$ cat config.mk
export PLATFORM = ihp-sg13g2
export DESIGN_NAME = freeze_debouncer
export DESIGN_NICKNAME = d
export VERILOG_FILES = /design/src/rtl/test_value_display_freeze_debouncer.sv
export SDC_FILE = /design/constraint.sdc
export NUM_CORES = 1
export LEC_CHECK = 0
export BUFFER_PORTS_ARGS = -buffer_cell sg13g2_buf_2
export CAP_MARGIN = 5
export CORE_ASPECT_RATIO = 0.75
export CORE_MARGIN = 35
export CORE_UTILIZATION = 30
export DETAILED_ROUTE_END_ITERATION = 8
export PLACE_DENSITY = 0.5
export SLEW_MARGIN = 10
export SYNTH_ARGS = -nofsm -noshare
export SYNTH_HDL_FRONTEND = slang
export SYNTH_SLANG_ARGS = --single-unit
export TNS_END_PERCENT = 100
$ cat constraint.sdc
create_clock -name CLK -period 1.4 [get_ports CLK]
set_input_delay 0.14 -clock CLK [delete_from_list [all_inputs] [get_ports CLK]]
set_output_delay 0.14 -clock CLK [all_outputs]
set_load 0.02 [all_outputs]
$ cat src/rtl/test_value_display_freeze_debouncer.sv
// Two-flop synchroniser plus stable-count debouncer for the freeze button.
// rise_c pulses combinationally on the edge the accepted level goes 0->1.
module freeze_debouncer #(
  parameter int unsigned DEBOUNCE_CYCLES = 500000
) (
  input  logic CLK,
  input  logic RST,
  input  logic freeze_btn,
  output logic rise_c
);

  localparam int unsigned CNT_W = (DEBOUNCE_CYCLES > 1) ? $clog2(DEBOUNCE_CYCLES) : 1;
  localparam logic [CNT_W-1:0] CNT_LAST = CNT_W'(DEBOUNCE_CYCLES - 1);

  logic             sync_q1;
  logic             sync_q2;
  logic             level;
  logic [CNT_W-1:0] cnt;
  logic             accept_c;

  // Accept the synchronised level once it has differed long enough.
  always_comb begin
    accept_c = (sync_q2 != level) && (cnt == CNT_LAST);
    rise_c   = accept_c && sync_q2;
  end

  // Synchronise the raw button into the clock domain.
  always_ff @(posedge CLK or posedge RST) begin
    if (RST) begin
      sync_q1 <= 1'b0;
      sync_q2 <= 1'b0;
    end else begin
      sync_q1 <= freeze_btn;
      sync_q2 <= sync_q1;
    end
  end

  // Count consecutive cycles of disagreement; any agreement restarts the count.
  always_ff @(posedge CLK or posedge RST) begin
    if (RST) begin
      level <= 1'b0;
      cnt   <= '0;
    end else if (sync_q2 == level) begin
      cnt <= '0;
    end else if (accept_c) begin
      level <= sync_q2;
      cnt   <= '0;
    end else begin
      cnt <= cnt + CNT_W'(1);
    end
  end

endmodule

# ---- Word level (Yosys, flattened, before mapping)
# Cells that the tools add are included.
dict set report totals {
  regBits 22
  inputBits 3
  output_inout_bits 1
  word_cells 14
}
dict set report classes {
  addsub 1
  eq_ne 3
  muxes 2
  bitwise_logic 1
  reduce_logical 3
}
# cell n
set ops {}
lappend ops {{$mux 19} 2}
lappend ops {{$add 19x1->19 const B} 1}
lappend ops {{$eq 19x19->1 const B} 1}
lappend ops {{$logic_and 1x1->1} 2}
lappend ops {{$reduce_and 2->1} 1}
lappend ops {{$eq 1x1->1} 1}
lappend ops {{$ne 1x1->1} 1}
lappend ops {{$not 1->1} 1}

# ---- Logic depth before layout (Yosys ltp)
# Gate-level depths: netlist (run 1).
dict set report logic_depth {
  word_depth 4
  depth_mapped 5
  ltp_nobuf 4
}

# ---- Worst setup path before layout (run 1)
# OpenSTA, ideal clock, no wires.
dict set report synth_path {
  path_kind {reg-to-reg}
  from {register cnt[5]}
  to {register cnt[17]}
  setup_time_ns 0.139
  arrival_ns 0.956
  t_required_ns 1.261
  slack_ns 0.305
  path_stages_with_launch 6
  n_path_buf 1
  synth_period_minus_slack_ns 1.095
  cell_sequence {dfrbpq_1 nand3_1 buf_1 nor4_2 mux2_1 nor4_1}
}
dict set report synth_between {
  elab_chain_len 4
  word_cells_on_any_way 5
  cone_classes {1 x add/sub; 1 x eq/ne; 2 x mux; 1 x reduce/logical}
}
# element line
set synth_lines {}
lappend synth_lines {{start, declared} 18} ;# logic [CNT_W-1:0] cnt;
lappend synth_lines {{start signal, assigned} 49} ;# cnt <= cnt + CNT_W'(1);
lappend synth_lines {{parallel branches: the longest is 2 deep, another holds $add 19x1->19} --}
lappend synth_lines {{$mux 19 (*)} 45} ;# end else if (accept_c) begin
lappend synth_lines {{$mux 19 (*)} 43} ;# end else if (sync_q2 == level) begin
# Mark *: on every way between the ends.
# A chain may end at the register's enable or synchronous reset.

# ---- Worst setup path in the final report (run 1)
dict set report layout_path {
  from {register cnt[15]}
  to {output rise_c}
}
dict set report layout_between {
  elab_chain_len 3
}
# element line
set layout_lines {}
lappend layout_lines {{$eq 19x19->1} 23} ;# accept_c = (sync_q2 != level) && (cnt == CNT_LAST);
lappend layout_lines {{$logic_and 1x1->1} 23}
lappend layout_lines {{$logic_and 1x1->1} 24} ;# rise_c = accept_c && sync_q2;
lappend layout_lines {{end, declared} 9} ;# output logic rise_c
# No other way between the ends.

==> impl_metrics.py, run 1 <==
metrics = {
    "placement": {
        "gp_congestion": 0.466,
        "hpwl_um": 2330,
        "placed_cell_area_sq_um": 2080,
        "io_buffers": 3,
        "pre_cts_slack_ns": 0.193,
    },
    "die": {
        "core_area_sq_um": 6050,
        "die_h_um": 141,
        "die_w_um": 164,
        "pin_count": 4,
        "n_tap_cell": 0,
        "start_util_pct": 33.1,
        "rows": 17,
        "die-area_sq_um": 23100,
    },
    "sta": {
        "fmax_mhz": 803,
        "setup_viol": 0,
        "layout_setup_ws_ns": 0.155,
        "grt_setup_unrepaired": "false",
        "period_share_pct": 88.9,
        "report.final.slew_viol_count": 0,
        "drv_fanout": 0,
        "worst_pin_slew_ns": 0.276,
        "finClkSkew_ns": 0.00204,
        "period_minus_slack_ns": 1.25,
        "fin_setup_tns_ns": 0,
        "relSlewSlack_pct": 89.0,
        "hold_violations": 0,
    },
    "synthesis": {
        "syn_nets": 114,
        "synth_area_sq_um": 2000,
        "yosys_warnings": 1,
        "postSynthAreaPerCell_sq_um": 18.0,
        "synth_cell_type_count": 21,
        "ys_seq_elements": 22,
        "synth_cells": 111,
        "synth_seq_area_share_pct": 53.9,
    },
    "finish": {
        "drive_above_1_share_pct": 10.2,
        "diodes": 0,
        "finalNetCount": 131,
        "fin_util_pct": 35.7,
        "postLayoutCellArea_sq_um": 2160,
        "n_fill_cell": 391,
        "synthToLayoutAreaGrowth_pct": 8.08,
    },
    "clock_network": {
        "cts_buffer_depth": 2,
        "cts_hold_buf": 0,
        "clk_transition_reported_paths_ns": 0.04,
        "clock-sinks": 22,
        "cts_resized": 0,
        "postCtsSetupBuffers": 0,
        "clockRootBuffer": "buf_4",
        "clock_latency_ns": 0.19,
        "numCtsBuffers": 5,
        "cts_tree": "built",
        "ctsHtreeMaxLevel": 2,
    },
    "power_and_ir_drop": {
        "p_leak_uw": 0.248,
        "power.density_nw_per_um2": 539,
        "total_power_uw": 1160,
        "peakVddDrop_mv": 4.40,
    },
    "route": {
        "avgRoutedWirePerCell_um": 24.4,
        "vias_per_cell": 6.47,
        "drt_iter0_markers": 11,
        "drc": 0,
        "drtAntennaViolNets": 0,
        "drtPass1Iterations": 4,
        "routed_wl_um": 3120,
        "num_vias": 828,
    },
    "run_status": {
        "status": "finished, final reports clean",
    },
    "critical_path": {
        "crit_fanout": 5,
        "path_class": "reg2out",
        "arrival_ns": 1.11,
        "required_ns": 1.26,
        "endpoint_kind": "output pin",
        "start_kind": "flip-flop",
    },
    "hold_path": {
        "hp-class": "in2reg",
    },
    "global_routing": {
        "grt_pass1_wl_um": 5410,
        "grt.total_usage_pct": 2.07,
        "grt_pass1_vias": 905,
        "grt_max_degree": 9,
        "grt_antenna_before_repair": 0,
        "gr-total-overflow": 0,
    },
    "flow_run": {
        "maxCapViolCount": 0,
    },
}
[worst max-delay path: stages (launching register included)]
cell and delay [ns]:
dfrbpq_1 0.22, and3_1 0.19, nand4_1 0.18, nor4_1 0.18
buf_2 0.14
[per-stage QoR]
| stage | cells | hold slack, ns |
|---|---|---|
| 2_1_floorplan | 111 | 0.172 |
| 3_3_place_gp | 121 | 0.187 |
| 3_5_place_dp | 121 | 0.185 |
| 4_1_cts | 128 | 0.0256 |
| 5_1_grt | 128 | 0.0190 |
| 6_report | 128 | 0.0323 |
[synth_stat cells]
cell      number  share of area, %
dfrbpq_1      22                54
nor2_1        17               6.2
xnor2_1       12               8.7
inv_1          8               2.2
nor3_1         8               3.6
nor4_1         8               4.4
nand4_1        6               3.3
nand3_1        5               2.3
nand2_1        4               1.5
xor2_1         4               2.9
buf_1          3               1.1
mux2_1         3               2.7
and3_1         2               1.3
nor4_2         2               2.2
a21oi_1        1              0.45
and4_2         1              0.82
buf_2          1              0.45
nand2_2        1              0.54
nand2b_1       1              0.45
o21ai_1        1              0.45
or4_1          1              0.73
[layout make-up]
cell class	instances	area [sq um]	area share, %
sequential	22	1080	49.9
multi-input combinational	77	847	39.2
timing repair buffer	14	109	5.04
clock buffer	5	72.6	3.36
inverter	8	43.5	2.02
clock inverter	2	10.9	0.504
[cells by family (layout without fill, tap and decap cells)]
| group | Yosys count | after routing | synth area share, % |
|---|---|---|---|
| simple gates | 56 | 56 | 27.1 |
| flops | 22 | 22 | 53.9 |
| xor+xnor | 16 | 16 | 11.6 |
| buf+inv | 12 | 29 | 3.72 |
| mux | 3 | 3 | 2.72 |
| compound gates | 2 | 2 | 0.907 |
[flip-flops by register name, indices dropped and copies added, names as in the netlist]
name / cells
cnt: 19
level: 1
sync_q1: 1
sync_q2: 1
[report_power, final]
| group | switching [uW] | internal, uW |
|---|---|---|
| clock network | 141 | 136 |
| registers | 6.50 | 856 |
| logic | 16.3 | 8.03 |
| total | 163 | 1000 |
[layer usage]
layer / global-route usage (%) / routed length [um] / vias to the layer above
Metal5: 0 / 0 / -
Metal4: 0 / 60 / 0
Metal3: 3.51 / 1380 / 20
Metal2: 4.93 / 1670 / 373
Metal1: - / - / 435
[worst paths after layout]
check                           start  endpoint  slack (ns)  depth (start not counted)
hold / removal             freeze_btn   sync_q1        0.03                          1
setup / recovery              cnt[15]    rise_c        0.15                          4
hold reg to reg               sync_q1   sync_q2        0.20                          0
setup reg to reg               cnt[0]   cnt[14]        0.18                          5
max in group asynchronous         RST   cnt[12]        0.80                          3
min in group asynchronous         RST    cnt[7]        0.30                          2
[placed cells by master (no fill, tap or decap), drive strengths merged]
| master | n |
|---|---|
| nor4 | 10 |
| mux2 | 3 |
| nand4 | 6 |
| or4 | 1 |
| and4 | 1 |
| and3 | 2 |
| buf | 19 |
| a21oi | 1 |
| dfrbpq | 22 |
| nand3 | 5 |
| o21ai | 1 |
| nand2b | 1 |
| nand2 | 5 |
| nor3 | 8 |
| inv | 10 |
| xnor2 | 12 |
| xor2 | 4 |
| nor2 | 17 |
No activity file was read; power rests on OpenSTA's default activity.
==> run 2, diff against run 1 <==
--- a/config.mk
+++ b/config.mk
@@ -9,3 +9,2 @@
 export CAP_MARGIN = 5
-export CORE_ASPECT_RATIO = 0.75
 export CORE_MARGIN = 35
@@ -14,2 +13,3 @@
 export PLACE_DENSITY = 0.5
+export SKIP_CTS_REPAIR_TIMING = 1
 export SLEW_MARGIN = 10
--- a/constraint.sdc
+++ b/constraint.sdc
@@ -3,2 +3,2 @@
 set_output_delay 0.14 -clock CLK [all_outputs]
-set_load 0.02 [all_outputs]
+set_load 0.005 [all_outputs]
==> run 2 against run 1 <==
Against the previous run: sequential power about the same; die area decreased by 0.51%; clock-buffer cell count unchanged; cell area decreased by 0.76%; worst setup slack improved by 0.0086 ns; total power increased by 0.36%; first-iteration DRC count increased to 3.9 times the previous value; register-to-register slack got worse by 0.02 ns; sequential share of layout area increased by 0.38 points; combinational power about the same; worst hold slack got worse by 0.0024 ns.
==> impl_metrics.py, run 2 (synthesis results as in run 1) <==
metrics = {
    "run_status": {
        "status": "finished, final reports clean",
    },
    "critical_path": {
        "endpoint_kind": "flip-flop",
        "r2r_end": "cnt[14]",
        "arrival_ns": 1.32,
        "path_class": "reg2reg",
        "r2r_setup_slack_ns": 0.16,
        "reg2reg_depth": 5,
        "required_ns": 1.48,
        "start_kind": "flip-flop",
        "rr_startpoint": "cnt[1]",
        "crit_fanout": 8,
    },
    "die": {
        "rows": 20,
        "die-area_sq_um": 23000,
        "pin_count": 4,
        "n_tap_cell": 0,
        "die_w_um": 152,
        "die_h_um": 152,
        "core_area_sq_um": 6170,
        "start_util_pct": 32.4,
    },
    "hold_path": {
        "whs_path_depth": 1,
        "holdPathEnd": "sync_q1",
        "hp-class": "in2reg",
        "worstHoldStart": "freeze_btn",
    },
    "sta": {
        "relSlewSlack_pct": 88.2,
        "period_minus_slack_ns": 1.24,
        "worst_pin_slew_ns": 0.295,
        "report.final.slew_viol_count": 0,
        "fin_setup_tns_ns": 0,
        "period_share_pct": 88.3,
        "setup_viol": 0,
        "drv_fanout": 0,
        "hold_violations": 0,
        "finClkSkew_ns": 0.00245,
        "hold_ws_ns": 0.0299,
        "grt_setup_unrepaired": "false",
        "layout_setup_ws_ns": 0.163,
        "fmax_mhz": 809,
    },
    "clock_network": {
        "ctsHtreeMaxLevel": 2,
        "numCtsBuffers": 5,
        "clockRootBuffer": "buf_4",
        "clock-sinks": 22,
        "clock_latency_ns": 0.20,
        "cts_tree": "built",
        "clk_transition_reported_paths_ns": 0.04,
        "cts_buffer_depth": 2,
    },
    "flow_run": {
        "maxCapViolCount": 0,
    },
    "global_routing": {
        "grt_pass1_wl_um": 4900,
        "grt.total_usage_pct": 1.85,
        "grt_antenna_before_repair": 0,
        "grt_pass1_vias": 832,
        "grt_max_degree": 9,
        "gr-total-overflow": 0,
    },
    "route": {
        "drtAntennaViolNets": 0,
        "drtPass1Iterations": 4,
        "vias_per_cell": 6.49,
        "drt_iter0_markers": 43,
        "drc": 0,
        "avgRoutedWirePerCell_um": 23.5,
        "routed_wl_um": 2960,
        "num_vias": 818,
    },
    "finish": {
        "finalNonFillerCells": 126,
        "regMostFlops": "cnt",
        "synthToLayoutAreaGrowth_pct": 7.26,
        "final_cell_mix": "dfrbpq_1, nor2_1, xnor2_1",
        "finalNetCount": 129,
        "largest_register_ffs": 19,
        "mostFrequentLayoutCell": "dfrbpq_1",
        "diodes": 0,
        "drive_above_1_share_pct": 9.52,
    },
    "power_and_ir_drop": {
        "p_leak_uw": 0.255,
        "power.density_nw_per_um2": 545,
        "peakVddDrop_mv": 1.61,
    },
    "placement": {
        "pre_cts_slack_ns": 0.181,
        "dp.cells": 119,
        "io_buffers": 3,
        "hpwl_um": 2210,
        "gp_congestion": 0.463,
    },
}
## run 2: worst max path at each step
stage / startpoint / to / slack, ns
after floorplan: cnt[5] / cnt[17] / 0.31
after global placement: cnt[2] / cnt[14] / 0.18
after detailed placement: cnt[1] / cnt[14] / 0.18
after CTS: cnt[1] / cnt[14] / 0.16
after global routing: cnt[1] / cnt[14] / 0.04
final: cnt[1] / cnt[14] / 0.16
## run 2: power breakdown
| part | total, uW | internal [uW] | switching [uW] |
|---|---|---|---|
| Clock | 282 | 136 | 145 |
| Sequential | 862 | 856 | 6.18 |
| Combinational | 24.3 | 7.78 | 16.5 |
## run 2: per-stage QoR
stage / util [%] / total power, uW / instance area [sq um]
floorplan: - / 888 / 2000
global placement: 33.4 / 896 / 2060
detailed placement: 33.4 / 898 / 2060
CTS: 34.8 / 1180 / 2140
global route: 34.8 / 1200 / 2140
finish: 34.8 / 1170 / 2140
## run 2: final cells by class
type | instances | area [sq um]
Clock buffer | 5 | 72.6
Clock inverter | 2 | 10.9
Fill cell | 405 | 4020
Inverter | 8 | 43.5
Multi-Input combinational cell | 77 | 847
Sequential cell | 22 | 1080
Timing Repair Buffer | 12 | 92.5
## run 2: per-layer routing
layer	track usage [%]	vias up	routed length [um]
Metal1	-	434	-
Metal5	0	-	0
Metal4	0	0	51
Metal3	3.31	9	1450
Metal2	4.16	375	1460
## run 2: critical path, stage by stage (launching register included)
cell and delay [ns]:
dfrbpq_1 0.23, nand4_1 0.17, buf_1 0.18, nor4_1 0.27, nand2_1 0.12, mux2_1 0.14
==> run 3, diff against run 2 <==
- CORE_AREA: default -> 35 35 98 101
- CORE_MARGIN: 35 -> default
- CORE_UTILIZATION: 30 -> default
- DIE_AREA: default -> 0 0 133 136
- PLACE_DENSITY: 0.5 -> 0.75
==> run 3 against run 2 <==
Against the previous run: total power fell by 6.8%; largest cell class unchanged; final cell count rose by 1.6%; highest routed layer unchanged; register-to-register slack better by 0.05 ns; die area down 21%; largest power group unchanged; cell area down 0.17%; sequential cell count is the same; utilization rose by 22 points; clock-buffer cell count did not move; first-iteration DRC count shrank 67%; sequential share of layout area up 0.085 points; worst setup slack improved by 0.041 ns.
==> impl_metrics.py, run 3 (synthesis results as in run 1) <==
metrics = {
    "run_status": {
        "status": "finished, final reports clean",
    },
    "critical_path": {
        "crit_chain": "and3_1 > nand4_1 > nor4_1 > buf_2",
        "rr_startpoint": "cnt[0]",
        "endpoint_kind": "output pin",
        "worst_path_max_delay_cell": "dfrbpq_1",
        "path_buf_inv": 1,
        "start_kind": "flip-flop",
        "crit_path_end": "rise_c",
        "r2r_setup_slack_ns": 0.21,
        "slowest_delay_ns": 0.24,
        "required_ns": 1.26,
        "crit_fanout": 5,
        "path_class": "reg2out",
        "path_depth": 4,
        "critPathTopFamily": "simple AND/OR/NAND/NOR gates",
        "crit_start": "cnt[15]",
        "r2r_end": "cnt[14]",
        "arrival_ns": 1.06,
        "reg2reg_depth": 5,
    },
    "sta": {
        "worst_pin_slew_ns": 0.244,
        "setup_viol": 0,
        "report.final.slew_viol_count": 0,
        "grt_setup_unrepaired": "false",
        "fin_setup_tns_ns": 0,
        "period_minus_slack_ns": 1.20,
        "relSlewSlack_pct": 90.3,
        "drv_fanout": 0,
        "finClkSkew_ns": 0.00524,
        "period_share_pct": 85.4,
        "fmax_mhz": 836,
        "hold_violations": 0,
    },
    "global_routing": {
        "grt_max_degree": 9,
        "grt.total_usage_pct": 2.14,
        "grt_pass1_vias": 772,
        "grt_antenna_before_repair": 0,
        "gr-total-overflow": 0,
        "grt_pass1_wl_um": 4380,
    },
    "route": {
        "wl_metal2_um": 1430,
        "num_vias": 778,
        "wl_metal3_um": 1220,
        "avgRoutedWirePerCell_um": 21.0,
        "dr_wl_metal4_um": 37,
        "drc": 0,
        "drt_iter0_markers": 14,
        "drtAntennaViolNets": 0,
        "routed_wl_um": 2690,
        "drtPass1Iterations": 4,
        "vias_per_cell": 6.08,
    },
    "finish": {
        "seq_area_sq_um": 1080,
        "drive_above_1_share_pct": 9.38,
        "largest_register_ffs": 19,
        "finalNetCount": 131,
        "multi_input_area_sq_um": 847,
        "diodes": 0,
        "n_fill_cell": 194,
        "synthToLayoutAreaGrowth_pct": 7.08,
        "mostFrequentLayoutCell": "dfrbpq_1",
        "regMostFlops": "cnt",
        "final_cell_mix": "dfrbpq_1, nor2_1, xnor2_1",
        "finalNonFillerCells": 128,
    },
    "clock_network": {
        "numCtsBuffers": 5,
        "clk_transition_reported_paths_ns": 0.07,
        "clockRootBuffer": "buf_2",
        "ctsHtreeMaxLevel": 2,
        "clock-sinks": 22,
        "cts_buffer_depth": 2,
        "clock_latency_ns": 0.20,
        "cts_tree": "built",
    },
    "power_and_ir_drop": {
        "p_leak_uw": 0.113,
        "peakVddDrop_mv": 5.45,
        "power.density_nw_per_um2": 509,
    },
    "die": {
        "die-area_sq_um": 18100,
        "pin_count": 4,
        "rows": 16,
        "n_tap_cell": 0,
        "start_util_pct": 52.6,
        "die_h_um": 136,
        "core_area_sq_um": 3800,
        "die_w_um": 133,
    },
    "placement": {
        "dp.cells": 120,
        "hpwl_um": 2040,
        "io_buffers": 3,
        "gp_congestion": 0.469,
    },
    "hold_path": {
        "whs_path_depth": 0,
        "hp-class": "reg2reg",
    },
    "flow_run": {
        "maxCapViolCount": 0,
    },
}
run 3: routing by layer:
| layer | share of wire (%) | GRT usage, % |
|---|---|---|
| Metal2 | 53 | 5.27 |
| Metal3 | 45 | 3.50 |
| Metal4 | 1.4 | 0 |
| Metal5 | 0 | 0 |
run 3: cell type report:
class                      count  share of cell area, %
clock buffer                   5                   2.12
clock inverter                 2                  0.508
inverter                       8                   2.03
multi-input combinational     77                   39.6
sequential                    22                   50.3
timing repair buffer          14                   5.42
run 3: power breakdown:
part | internal (uW) | switching, uW
Combinational | 9.65 | 16.0
Clock | 75.6 | 130
Sequential | 851 | 6.50
run 3: worst min-delay path by stage:
stage | slack (ns) | start | end
2_1_floorplan | 0.17 | freeze_btn | sync_q1
3_3_place_gp | 0.19 | sync_q1 | sync_q2
3_5_place_dp | 0.19 | sync_q1 | sync_q2
4_1_cts | 0.009 | freeze_btn | sync_q1
5_1_grt | 0.21 | sync_q1 | sync_q2
6_report | 0.21 | sync_q1 | sync_q2
run 3: metrics by stage:
step	hold WS, ns	util [%]	power (uW)	instance area [sq um]	worst slack [ns]
4_1_cts	0.00919	55.9	1100	2120	0.195
6_report	0.205	56.3	1090	2140	0.204
5_1_grt	0.211	56.3	1120	2140	0.0715
3_3_place_gp	0.186	54.4	896	2070	0.239
3_5_place_dp	0.189	54.4	898	2070	0.223
2_1_floorplan	0.172	-	888	2000	0.305
run 3: worst register-to-register path, stage delays in order, from the launching register on:
cell and delay (ns):
dfrbpq_1 0.25, nand4_1 0.16, buf_1 0.18, nor4_1 0.25
nand2_1 0.11, mux2_1 0.14
